File: config.mk
export PLATFORM = ihp-sg13g2
export DESIGN_NAME = mc_ctrl_fsm
export DESIGN_NICKNAME = d
export VERILOG_FILES = /design/src/rtl/mc_pkg.sv /design/src/rtl/mc_decode.sv /design/src/rtl/mc_ctrl_fsm.sv
export SDC_FILE = /design/constraint.sdc
export NUM_CORES = 1
export LEC_CHECK = 0
export BUFFER_PORTS_ARGS = -buffer_cell sg13g2_buf_1
export CORE_UTILIZATION = 50
export DETAILED_ROUTE_END_ITERATION = 8
export GPL_TIMING_DRIVEN = 0
export MAX_ROUTING_LAYER = Metal4
export PLACE_DENSITY = 0.87
export SETUP_SLACK_MARGIN = 0.05
export SLEW_MARGIN = 20
export SYNTH_ARGS = -nofsm -noshare
export SYNTH_HDL_FRONTEND = slang
export SYNTH_SLANG_ARGS = --single-unit
File: constraint.sdc
create_clock -name clk -period 1.4 [get_ports clk]
set_input_delay 0.21 -clock clk [delete_from_list [all_inputs] [get_ports clk]]
set_output_delay 0.21 -clock clk [all_outputs]
set_load 0.005 [all_outputs]
File: src/rtl/mc_pkg.sv
// Shared types and encodings for the multi-cycle MIPS control unit and its ALU/datapath.
package mc_pkg;

    typedef enum logic [6:0] {
        S_IF   = 7'b0000001,
        S_IW   = 7'b0000010,
        S_ID   = 7'b0000100,
        S_EX   = 7'b0001000,
        S_LDST = 7'b0010000,
        S_RDW  = 7'b0100000,
        S_WB   = 7'b1000000
    } state_t;

    typedef enum logic [3:0] {
        CL_BAD, CL_ALU_R, CL_ALU_I, CL_LW, CL_SW,
        CL_BEQ, CL_BNE, CL_J, CL_JAL, CL_JR
    } iclass_t;

    localparam logic [2:0] ALU_AND  = 3'b000;
    localparam logic [2:0] ALU_OR   = 3'b001;
    localparam logic [2:0] ALU_ADD  = 3'b010;
    localparam logic [2:0] ALU_SLTU = 3'b011;
    localparam logic [2:0] ALU_LUI  = 3'b100;
    localparam logic [2:0] ALU_SLL  = 3'b101;
    localparam logic [2:0] ALU_SUB  = 3'b110;
    localparam logic [2:0] ALU_SLT  = 3'b111;

    localparam logic [5:0] OP_RTYPE = 6'h00;
    localparam logic [5:0] OP_J     = 6'h02;
    localparam logic [5:0] OP_JAL   = 6'h03;
    localparam logic [5:0] OP_BEQ   = 6'h04;
    localparam logic [5:0] OP_BNE   = 6'h05;
    localparam logic [5:0] OP_ADDIU = 6'h09;
    localparam logic [5:0] OP_SLTI  = 6'h0A;
    localparam logic [5:0] OP_SLTIU = 6'h0B;
    localparam logic [5:0] OP_LUI   = 6'h0F;
    localparam logic [5:0] OP_LW    = 6'h23;
    localparam logic [5:0] OP_SW    = 6'h2B;

    localparam logic [5:0] FN_SLL  = 6'h00;
    localparam logic [5:0] FN_JR   = 6'h08;
    localparam logic [5:0] FN_ADDU = 6'h21;
    localparam logic [5:0] FN_SUBU = 6'h23;
    localparam logic [5:0] FN_AND  = 6'h24;
    localparam logic [5:0] FN_OR   = 6'h25;
    localparam logic [5:0] FN_SLT  = 6'h2A;
    localparam logic [5:0] FN_SLTU = 6'h2B;

    localparam logic [1:0] SRCA_PC    = 2'b00;
    localparam logic [1:0] SRCA_RS    = 2'b01;
    localparam logic [1:0] SRCA_SHAMT = 2'b10;

    localparam logic [1:0] SRCB_RT      = 2'b00;
    localparam logic [1:0] SRCB_FOUR    = 2'b01;
    localparam logic [1:0] SRCB_IMM     = 2'b10;
    localparam logic [1:0] SRCB_IMM_SH2 = 2'b11;

    localparam logic [1:0] PCSRC_ALU    = 2'b00;
    localparam logic [1:0] PCSRC_ALUOUT = 2'b01;
    localparam logic [1:0] PCSRC_JUMP   = 2'b10;
    localparam logic [1:0] PCSRC_RS     = 2'b11;

    localparam logic [1:0] DST_RT  = 2'b00;
    localparam logic [1:0] DST_RD  = 2'b01;
    localparam logic [1:0] DST_R31 = 2'b10;

    localparam logic [1:0] WBSRC_ALUOUT = 2'b00;
    localparam logic [1:0] WBSRC_MEM    = 2'b01;
    localparam logic [1:0] WBSRC_PC     = 2'b10;

endpackage

File: src/rtl/mc_decode.sv
// Opcode/funct decode: instruction class plus the ALU op and B-operand select used in EX.
// Latency: purely combinational, zero cycles.
// Backpressure: none; it has no handshakes.
module mc_decode
    import mc_pkg::*;
(
    input  logic [5:0] op,
    input  logic [5:0] funct,
    output logic [3:0] iclass,
    output logic [2:0] ex_aluop,
    output logic [1:0] ex_alusrcb,
    output logic       ex_shamt
);

    iclass_t cls;

    always_comb begin
        cls        = CL_BAD;
        ex_aluop   = ALU_ADD;
        ex_alusrcb = SRCB_IMM;
        ex_shamt   = 1'b0;
        unique case (op)
            OP_RTYPE: begin
                ex_alusrcb = SRCB_RT;
                unique case (funct)
                    FN_ADDU: begin cls = CL_ALU_R; ex_aluop = ALU_ADD;  end
                    FN_SUBU: begin cls = CL_ALU_R; ex_aluop = ALU_SUB;  end
                    FN_AND:  begin cls = CL_ALU_R; ex_aluop = ALU_AND;  end
                    FN_OR:   begin cls = CL_ALU_R; ex_aluop = ALU_OR;   end
                    FN_SLT:  begin cls = CL_ALU_R; ex_aluop = ALU_SLT;  end
                    FN_SLTU: begin cls = CL_ALU_R; ex_aluop = ALU_SLTU; end
                    FN_SLL:  begin cls = CL_ALU_R; ex_aluop = ALU_SLL; ex_shamt = 1'b1; end
                    FN_JR:   cls = CL_JR;
                    default: cls = CL_BAD;
                endcase
            end
            OP_ADDIU: begin cls = CL_ALU_I; ex_aluop = ALU_ADD;  end
            OP_SLTI:  begin cls = CL_ALU_I; ex_aluop = ALU_SLT;  end
            OP_SLTIU: begin cls = CL_ALU_I; ex_aluop = ALU_SLTU; end
            OP_LUI:   begin cls = CL_ALU_I; ex_aluop = ALU_LUI;  end
            OP_LW:    cls = CL_LW;
            OP_SW:    cls = CL_SW;
            // Branches compare rs against rt through a subtract.
            OP_BEQ:   begin cls = CL_BEQ; ex_aluop = ALU_SUB; ex_alusrcb = SRCB_RT; end
            OP_BNE:   begin cls = CL_BNE; ex_aluop = ALU_SUB; ex_alusrcb = SRCB_RT; end
            OP_J:     cls = CL_J;
            OP_JAL:   cls = CL_JAL;
            default:  cls = CL_BAD;
        endcase
    end

    assign iclass = cls;

endmodule

File: src/rtl/mc_ctrl_fsm.sv
// Multi-cycle MIPS control FSM driving ALU op, datapath selects and fetch/data memory handshakes.
// Latency: outputs combinational from state; 4 (branch/jump), 5 (ALU, sw), 7 (lw) cycles minimum.
// Backpressure: request valids hold until ack is sampled; each state waits on its own ack/valid.
module mc_ctrl_fsm
    import mc_pkg::*;
#(
    parameter int RESET_ON_BAD_OP = 0
)
(
    input  logic        clk,
    input  logic        resetn,
    input  logic [31:0] IR,
    input  logic        Zero,
    output logic        Inst_Req_Valid,
    input  logic        Inst_Req_Ack,
    input  logic        Inst_Valid,
    output logic        Inst_Ack,
    output logic        MemRead,
    output logic        MemWrite,
    input  logic        Mem_Req_Ack,
    input  logic        Read_data_Valid,
    output logic        Read_data_Ack,
    output logic [2:0]  ALUop,
    output logic [1:0]  ALUSrcA,
    output logic [1:0]  ALUSrcB,
    output logic        PCWrite,
    output logic [1:0]  PCSource,
    output logic        IRWrite,
    output logic        RegWrite,
    output logic [1:0]  RegDst,
    output logic [1:0]  MemtoReg
);

    // Both settings return to fetch today; the non-zero setting is reserved for a trap.
    localparam state_t BAD_OP_NEXT = (RESET_ON_BAD_OP != 0) ? S_IF : S_IF;

    state_t     state, state_nxt;
    iclass_t    iclass;
    logic [3:0] iclass_raw;
    logic [2:0] ex_aluop;
    logic [1:0] ex_alusrcb;
    logic       ex_shamt;
    logic       unused_ir;

    assign unused_ir = ^IR[25:6];

    mc_decode u_decode (
        .op         (IR[31:26]),
        .funct      (IR[5:0]),
        .iclass     (iclass_raw),
        .ex_aluop   (ex_aluop),
        .ex_alusrcb (ex_alusrcb),
        .ex_shamt   (ex_shamt)
    );

    assign iclass = iclass_t'(iclass_raw);

    always_ff @(posedge clk) begin
        if (!resetn) state <= S_IF;
        else         state <= state_nxt;
    end

    always_comb begin
        state_nxt      = state;
        Inst_Req_Valid = 1'b0;
        Inst_Ack       = 1'b0;
        MemRead        = 1'b0;
        MemWrite       = 1'b0;
        Read_data_Ack  = 1'b0;
        ALUop          = ALU_AND;
        ALUSrcA        = SRCA_PC;
        ALUSrcB        = SRCB_RT;
        PCWrite        = 1'b0;
        PCSource       = PCSRC_ALU;
        IRWrite        = 1'b0;
        RegWrite       = 1'b0;
        RegDst         = DST_RT;
        MemtoReg       = WBSRC_ALUOUT;
        // While reset is low every output stays quiet, even mid-handshake.
        if (resetn) begin
            unique case (state)
                S_IF: begin
                    Inst_Req_Valid = 1'b1;
                    if (Inst_Req_Ack) state_nxt = S_IW;
                end
                S_IW: begin
                    Inst_Ack = 1'b1;
                    if (Inst_Valid) begin
                        IRWrite   = 1'b1;
                        PCWrite   = 1'b1;
                        PCSource  = PCSRC_ALU;
                        ALUSrcA   = SRCA_PC;
                        ALUSrcB   = SRCB_FOUR;
                        ALUop     = ALU_ADD;
                        state_nxt = S_ID;
                    end
                end
                S_ID: begin
                    ALUSrcA   = SRCA_PC;
                    ALUSrcB   = SRCB_IMM_SH2;
                    ALUop     = ALU_ADD;
                    state_nxt = (iclass == CL_BAD) ? BAD_OP_NEXT : S_EX;
                end
                S_EX: begin
                    ALUop   = ex_aluop;
                    ALUSrcB = ex_alusrcb;
                    ALUSrcA = ex_shamt ? SRCA_SHAMT : SRCA_RS;
                    unique case (iclass)
                        CL_LW, CL_SW: state_nxt = S_LDST;
                        CL_ALU_R, CL_ALU_I: state_nxt = S_WB;
                        CL_BEQ: begin
                            PCWrite   = Zero;
                            PCSource  = PCSRC_ALUOUT;
                            state_nxt = S_IF;
                        end
                        CL_BNE: begin
                            PCWrite   = ~Zero;
                            PCSource  = PCSRC_ALUOUT;
                            state_nxt = S_IF;
                        end
                        CL_J: begin
                            PCWrite   = 1'b1;
                            PCSource  = PCSRC_JUMP;
                            state_nxt = S_IF;
                        end
                        CL_JAL: begin
                            PCWrite   = 1'b1;
                            PCSource  = PCSRC_JUMP;
                            RegWrite  = 1'b1;
                            RegDst    = DST_R31;
                            MemtoReg  = WBSRC_PC;
                            state_nxt = S_IF;
                        end
                        CL_JR: begin
                            PCWrite   = 1'b1;
                            PCSource  = PCSRC_RS;
                            state_nxt = S_IF;
                        end
                        default: state_nxt = S_IF;
                    endcase
                end
                S_LDST: begin
                    MemRead  = (iclass == CL_LW);
                    MemWrite = (iclass == CL_SW);
                    if (Mem_Req_Ack) state_nxt = (iclass == CL_LW) ? S_RDW : S_IF;
                end
                S_RDW: begin
                    Read_data_Ack = 1'b1;
                    if (Read_data_Valid) state_nxt = S_WB;
                end
                S_WB: begin
                    RegWrite  = 1'b1;
                    RegDst    = (iclass == CL_ALU_R) ? DST_RD : DST_RT;
                    MemtoReg  = (iclass == CL_LW) ? WBSRC_MEM : WBSRC_ALUOUT;
                    state_nxt = S_IF;
                end
                default: state_nxt = S_IF;
            endcase
        end
    end

endmodule

==> impl_metrics.yaml, run 1 <==
outcome:
  outcome: "complete, no violations"
critical_path:
  required_ps: 1190
  critPathMaxFanout: 3
  max_stage_delay_ps: 190
  slowest_stage: "dfrbpq_2"
  crit_type: "register to primary output"
  startpoint_type: "register"
  crit_family: "simple AND/OR/NAND/NOR gates"
  cp-end-kind: "primary output"
  crit_path_cell_trace: "or2_2 -> buf_8 -> buf_8 -> nor4_2 -> buf_1 -> nand2_2 -> nor2_2 -> buf_1"
  cp.buffers_inverters: 4
  arrival_ps: 1160
drt:
  viasPerCell: 5.95
  drt_iter0_drc: 162
  top_layer: "Metal4"
  drc_errors: 0
  via_count: 1516
  wl_per_cell_um: 22.9
  drt-total-wl_mm: 5.84
  wl_metal4_um: 311
  metal2_length_mm: 3.22
  route.metal3.wl_mm: 2.30
  drtAntennaViolNets: 0
  dr.pass1.iters: 4
grt:
  grt_pass1_wl_mm: 8.29
  overflow: 0
  antenna_found_initial: 0
  gr-usage-all-layers_pct: 10.7
  grt_max_degree: 9
  grt_pass1_vias: 1410
timing:
  tightest_slew_ps: 312
  fin_crit_sh_pct: 97.9
  rsz0062_at_grt: "true"
  finalClockSkew_ps: 5.88
  hold_viol: 0
  setup_violations: 0
  hold_slack_ps: 287
  slew_viol_final: 0
  period_minus_slack_ps: 1370
  relSlewSlack_pct: 87.5
  fmax_ghz: 0.730
  fin_ws_ps: 29.5
  finalSetupTns_ps: 0
  fanout_violations: 0
clock_tree:
  cts_tree: "done"
  numClockSinks: 7
  holdBufCountCts: 0
  cts_root_buf: "buf_2"
  numCtsBuffers: 3
  cts_buffer_depth: 2
  ctsHtreeMaxLevel: 1
  path_clk_slew_ps: 50
  insertion_delay_ps: 150
placed_design:
  place_ws_ps: -16.3
  place.gp.congestion: 0.617
  place_area_um2: 2350
  hpwl_mm: 3.80
  io_buffers: 37
yosys:
  synthFlopType: "dfrbpq_1"
  netlist_area_um2: 1990
  yosysSeqAreaShare_pct: 17.2
  yosysWarnings: 1
  ys_ff_latch: 7
  syn_inst: 170
  syn_avg_cell_area_um2: 11.7
  ys_types: 38
flow_run:
  drv_cap: 0
floorplanning:
  rows: 16
  taps: 0
  die_h_um: 98.1
  start_util_pct: 52.8
  pin_count: 60
  core_area_um2: 3770
  die_area_um2: 9630
  die_w_um: 98.1
pwr:
  ir_drop_uv: 996
  finalPower_mw: 0.603
  p_leak_nw: 76.6
  powerDensity_nw_per_um2: 212
worst_hold_path:
  min-delay-path-class: "input port to register"
cells_and_area:
  num_antenna_cells: 0
  drive_above_1_share_pct: 26.7
  fin_area_um2: 2840
  nets: 295
  largest_reg_flops: 7
  syn2layout_area_growth_pct: 42.5
  largest_register: "state"
  top_regs: "state (7)"
path summary, 6_finish.rpt:
path	from	to	slack, ps	cells past startpoint
worst max-delay path	state[0]	MemRead	30	8
worst min-delay path	Inst_Req_Ack	state[1]	290	3
worst max register to register	state[0]	state[0]	110	9
worst min register to register	state[5]	state[6]	390	2
where the power goes:
| part | switching (mW) | internal [mW] |
|---|---|---|
| Clock | 0.0483 | 0.0445 |
| Combinational | 0.119 | 0.110 |
| Sequential | 0.00250 | 0.279 |
cell usage after synthesis (4+ instances only):
master	instances	area share [%]
and2_1	9	4.1
nor2_1	13	4.7
nand3_1	11	5.0
inv_1	9	2.5
nand2_1	17	6.2
a21oi_1	11	5.0
nor3_1	4	1.8
o21ai_1	13	5.9
dfrbpq_1	7	17
nor2_2	5	2.7
nand2b_1	9	4.1
nand4_1	7	3.8
nor2b_1	10	4.6
nor4_2	4	4.4
kinds of logic (layout without fill, tap and decap cells):
kind of cell | Yosys count | after routing | share of synthesized area, %
other | 1 | 7 | 0.364
flip-flops | 7 | 7 | 17.2
buffers and inverters | 16 | 95 | 7.92
AO/OA/AOI/OAI | 32 | 32 | 16.0
AND/OR/NAND/NOR | 108 | 108 | 53.6
XOR/XNOR | 3 | 3 | 2.19
multiplexers | 3 | 3 | 2.73
placed cells by master (no fill, tap or decap), types with 9 or more instances in the layout:
cell      instances
and2_1            9
nor2_2           10
nand3_1          11
nand2b_1          9
nand2_1          14
buf_1            56
o21ai_1          13
buf_2            16
buf_8             9
inv_1            10
final cells by class:
type                    instances  area, um2
multi-input cells             146       1560
clock inverters                 1       5.44
fillers                       183        934
inverters                       9       49.0
tie cells                       7       50.8
plain buffers                   6        116
repair buffers                 76        679
clock buffers                   3       27.2
flip-flops and latches          7        350
routing by layer:
layer,track usage (%),vias to the layer above
Metal1,-,764
Metal2,21.5,675
Metal3,10.7,77
Metal4,0,0
Metal5,-,-
worst register-to-register path: cells and delay by family (launching register included):
family / cells / stage delay [ps]
buf+inv: 4 / 370
flops: 1 / 190
simple gates: 5 / 600
metrics by stage:
step | instances | utilization [%]
6_report | 255 | 75.2
3_5_place_dp | 219 | 62.2
4_1_cts | 241 | 67.8
5_1_grt | 255 | 75.2
3_3_place_gp | 213 | 61.1
2_1_floorplan | 176 | -
repair_timing:
action	CTS	global route
pin swaps	10	21
gates resized for setup	10	41
setup buffers	18	15
setup endpoints to repair	16	21
Power figures use the tool's default switching activity.
==> inputs of run 2 (changes only) <==
--- a/config.mk
+++ b/config.mk
@@ -7,9 +7,9 @@
 export LEC_CHECK = 0
 export BUFFER_PORTS_ARGS = -buffer_cell sg13g2_buf_1
-export CORE_UTILIZATION = 50
+export CORE_UTILIZATION = 30
 export DETAILED_ROUTE_END_ITERATION = 8
 export GPL_TIMING_DRIVEN = 0
 export MAX_ROUTING_LAYER = Metal4
-export PLACE_DENSITY = 0.87
+export PLACE_DENSITY = 0.58
 export SETUP_SLACK_MARGIN = 0.05
 export SLEW_MARGIN = 20
==> constraint.sdc (replaced) <==
create_clock -name clk -period 1.4 [get_ports clk]
set_input_delay 0.14 -clock clk [delete_from_list [all_inputs] [get_ports clk]]
set_output_delay 0.14 -clock clk [all_outputs]
set_load 0.005 [all_outputs]
==> run 2 against run 1 <==
Net effect: flip-flop and latch count did not move; critical path depth fell by 1; register-to-register slack improved by 140 ps; utilization fell by 35 points; sequential power rose by 1%; wire length fell by 14%; critical endpoint is now RegDst[0]; largest power group unchanged.
==> impl_metrics.yaml, run 2 (synthesis gave the netlist of run 1 again) <==
grt:
  grt_max_degree: 9
  grt_pass1_wl_mm: 7.71
  gr-usage-all-layers_pct: 6.90
  antenna_found_initial: 0
  grt_pass1_vias: 1309
  overflow: 0
placed_design:
  io_buffers: 37
  place.gp.congestion: 0.611
  dp_cells: 219
  hpwl_mm: 4.00
  place_ws_ps: 46.5
critical_path:
  arrival_ps: 1180
  startpoint_type: "register"
  crit_type: "register to primary output"
  critPathMaxFanout: 4
  cp_common_cell: "buf_2"
  r2r_end: "state[0]"
  slowest_stage: "dfrbpq_2"
  max_stage_delay_ps: 200
  cp-end-kind: "primary output"
  required_ps: 1260
  endpoint: "RegDst[0]"
  critPathLaunch: "state[0]"
  ff2ff_path_depth: 8
  rr_startpoint: "state[0]"
  r2r_setup_slack_ps: 250
  crit_path_cell_trace: "or2_2 -> buf_2 -> nor4_2 -> nand4_1 -> buf_2 -> nor3_2 -> buf_1"
timing:
  hold_viol: 0
  finalSetupTns_ps: 0
  finalClockSkew_ps: 4.37
  fin_ws_ps: 81.6
  period_minus_slack_ps: 1320
  fmax_ghz: 0.758
  rsz0062_at_grt: "true"
  tightest_slew_ps: 267
  hold_slack_ps: 179
  slew_viol_final: 0
  setup_violations: 0
  fin_crit_sh_pct: 94.2
  relSlewSlack_pct: 89.3
  fanout_violations: 0
drt:
  wl_per_cell_um: 20.7
  via_count: 1341
  drtAntennaViolNets: 0
  drc_errors: 0
  viasPerCell: 5.50
  drt-total-wl_mm: 5.04
  drt_iter0_drc: 57
  dr.pass1.iters: 4
cells_and_area:
  largest_register: "state"
  final_cell_mix: "buf_1 (60), nand2_1 (16), o21ai_1 (13)"
  seq_area_um2: 347
  fillers: 456
  top_regs: "state (7)"
  largest_reg_flops: 7
  syn2layout_area_growth_pct: 30.7
  num_antenna_cells: 0
  multi_input_area_um2: 1520
  drive_above_1_share_pct: 17.2
  nets: 284
  final_cells: 244
  layout_commonest_cell: "buf_1"
worst_hold_path:
  hold_start: "Inst_Req_Ack"
  min-delay-path-class: "input port to register"
pwr:
  p_leak_nw: 242
  ir_drop_uv: 1080
  powerDensity_nw_per_um2: 234
flow_run:
  drv_cap: 0
floorplanning:
  pin_count: 60
  die_h_um: 116
  rows: 21
  taps: 0
  die_area_um2: 13600
  start_util_pct: 30.9
  die_w_um: 116
  core_area_um2: 6440
clock_tree:
  insertion_delay_ps: 170
  path_clk_slew_ps: 40
  cts_tree: "done"
  numClockSinks: 7
  cts_buffer_depth: 2
  numCtsBuffers: 3
  ctsHtreeMaxLevel: 1
  cts_root_buf: "buf_4"
  holdBufCountCts: 0
outcome:
  outcome: "complete, no violations"
-- run 2: what timing repair did --
action | in CTS | in global routing
pin swaps | 6 | 10
gates resized for setup | 6 | 10
endpoints found under the setup margin | 15 | 15
setup buffers | 8 | 14
-- run 2: layer usage --
| layer | vias to the layer above | wire length, um | GRT usage [%] |
|---|---|---|---|
| Metal1 | 743 | - | - |
| Metal2 | 580 | 2740 | 12.5 |
| Metal5 | - | 0 | - |
| Metal3 | 18 | 2200 | 7.88 |
| Metal4 | 0 | 103 | 0 |
-- run 2: how the worst min path moves through the flow --
stage                     endpoint  slack [ps]  cells after the start
after global placement    state[1]         340                      3
after global routing      state[1]         170                      3
after detailed placement  state[1]         340                      3
final                     state[1]         180                      3
after CTS                 state[1]         170                      3
after floorplan           state[1]         250                      2
-- run 2: stage by stage --
stage	utilization (%)	instance area [um2]	total power [mW]
floorplan	-	2040	0.400
global placement	35.8	2300	0.446
detailed placement	36.5	2350	0.450
CTS	38.3	2470	0.597
global route	40.4	2600	0.640
finish	40.4	2600	0.610
-- run 2: final cells by class --
type | count | share of cell area [%]
plain buffers | 7 | 4.25
clock buffers | 3 | 1.67
clock inverters | 1 | 0.209
inverters | 9 | 1.95
multi-input cells | 146 | 58.3
flip-flops and latches | 7 | 13.3
tie cells | 7 | 1.95
repair buffers | 64 | 18.4
-- run 2: worst max-delay path, delay by kind of cell (launching register included) --
kind | cells | cell delay (ps)
and+or+nand+nor | 4 | 500
buffers and inverters | 3 | 310
DFF | 1 | 200
-- run 2: where the power goes --
part,switching [mW],internal [mW],total [mW]
Sequential,0.00546,0.280,0.286
Combinational,0.101,0.0897,0.191
Clock,0.0524,0.0805,0.133
Total,0.159,0.450,0.610
==> inputs of run 3 (changes only) <==
- clock period: 1.4 -> 1.66 ns (I/O delays scaled with it)
==> run 3 against run 2 <==
Net effect: die area is the same; global-route usage fell by 0.14 points; utilization down 2.9 points; first-iteration DRC count fell by 3.5%; sequential power fell by 16%; worst hold slack gained 24 ps; design area is 7.2% lower; final cell count is 7.8% lower; clock power is 13% lower; clock-buffer cell count is the same; setup slack improved by 76 ps; highest routed layer unchanged.
==> impl_metrics.yaml, run 3 (synthesis gave the netlist of run 1 again) <==
grt:
  overflow: 0
  use_metal3_pct: 7.90
  grt_pass1_wl_mm: 7.57
  antenna_found_initial: 0
  grt_pass1_vias: 1298
  metal4_usage_pct: 0
  gr-usage-all-layers_pct: 6.77
  busiest_layer: "Metal2"
  use_metal2_pct: 12.0
  grt_max_degree: 9
pwr:
  p_sw_share_pct: 26.1
  p_leak_nw: 251
  intPower_mw: 0.364
  clkPwrFrac_pct: 23.4
  power_frac_seq_pct: 48.7
  ir_drop_uv: 1100
  pwr-share-comb_pct: 27.8
  powerDensity_nw_per_um2: 204
  p_switching_mw: 0.129
timing:
  relSlewSlack_pct: 87.0
  hold_viol: 0
  finalClockSkew_ps: 6.10
  tightest_slew_ps: 325
  finalSetupTns_ps: 0
  period_minus_slack_ps: 1500
  fmax_ghz: 0.666
  setup_violations: 0
  fin_crit_sh_pct: 90.5
  slew_viol_final: 0
  rsz0062_at_grt: "false"
  fanout_violations: 0
cells_and_area:
  nets: 265
  num_antenna_cells: 0
  final_cells: 225
  largest_reg_flops: 7
  final_cell_mix: "buf_1 (46), nand2_1 (17), nor2_1 (13), o21ai_1 (13)"
  largest_register: "state"
  fillers: 470
  layout_commonest_cell: "buf_1"
  top_regs: "state (7)"
  drive_above_1_share_pct: 12.4
  syn2layout_area_growth_pct: 21.3
  fin_area_um2: 2420
floorplanning:
  core_area_um2: 6440
  start_util_pct: 30.9
  taps: 0
  die_w_um: 116
  rows: 21
  die_area_um2: 13600
  die_h_um: 116
  pin_count: 60
drt:
  drt_iter0_drc: 55
  drt-total-wl_mm: 4.82
  dr.pass1.iters: 4
  viasPerCell: 5.74
  drc_errors: 0
  drtAntennaViolNets: 0
  via_count: 1292
  wl_per_cell_um: 21.4
placed_design:
  hpwl_mm: 4.00
  place.gp.congestion: 0.611
  place_area_um2: 2350
  io_buffers: 37
  dp_cells: 219
clock_tree:
  numClockSinks: 7
  cts_root_buf: "buf_4"
  ctsHtreeMaxLevel: 1
  cts_buffer_depth: 2
  numCtsBuffers: 3
  insertion_delay_ps: 170
  path_clk_slew_ps: 30
  holdBufCountCts: 0
  cts_tree: "done"
critical_path:
  critPathMaxFanout: 8
  startpoint_type: "register"
  required_ps: 1490
  rr_startpoint: "state[3]"
  arrival_ps: 1340
  cp-end-kind: "primary output"
  critPathLaunch: "state[3]"
  crit_type: "register to primary output"
worst_hold_path:
  hold_start: "Inst_Req_Ack"
  min-delay-path-class: "input port to register"
flow_run:
  drv_cap: 0
outcome:
  outcome: "complete, no violations"
-- run 3: power by group through the flow --
| stage | registers, mW | logic [mW] | clock network, mW |
|---|---|---|---|
| finish | 0.241 | 0.137 | 0.116 |
| floorplan | 0.241 | 0.0955 | 0 |
| detailed placement | 0.243 | 0.136 | 0 |
| CTS | 0.241 | 0.137 | 0.115 |
| global placement | 0.243 | 0.133 | 0 |
| global route | 0.241 | 0.152 | 0.122 |
-- run 3: critical path: stages, from the launching register on --
cell      delay (ps)
dfrbpq_1         170
buf_4             70
buf_1            160
nor2_2           110
nand4_1          230
nor2_2           140
nand2_2           90
inv_1             60
a21o_1            70
buf_1             80
-- run 3: worst paths after layout --
check | end | slack, ps | cells after the start
min | state[1] | 200 | 3
min reg2reg | state[6] | 420 | 2
max reg2reg | state[0] | 490 | 8
max | PCWrite | 160 | 9
-- run 3: what timing repair did --
action	4_1_cts	5_1_grt
resized for setup	0	1
setup buffers	0	2
endpoints found under the hold margin	0	0
setup endpoints to repair	0	4
-- run 3: per-stage QoR --
step                      utilization [%]  power, mW  setup slack [ps]  hold slack [ps]
after global routing                 37.5      0.515              41.3              204
after floorplan                         -      0.337               590              280
after global placement               35.8      0.376               317              362
after detailed placement             36.5      0.379               272              368
after CTS                            37.2      0.493              93.7              195
final                                37.5      0.493               158              202
-- run 3: final cells by class --
cell class	instances	area [um2]	share of cell area, %
plain buffers	7	109	4.50
clock buffers	3	43.5	1.80
clock inverters	1	5.44	0.225
inverters	9	49.0	2.03
multi-input cells	146	1490	61.6
flip-flops and latches	7	343	14.2
tie cells	7	50.8	2.10
repair buffers	45	328	13.6
-- run 3: metal layers --
metal | vias to the layer above | wire (um)
Metal5 | - | 0
Metal4 | 0 | 91
Metal3 | 23 | 2170
Metal2 | 567 | 2560
Metal1 | 702 | -
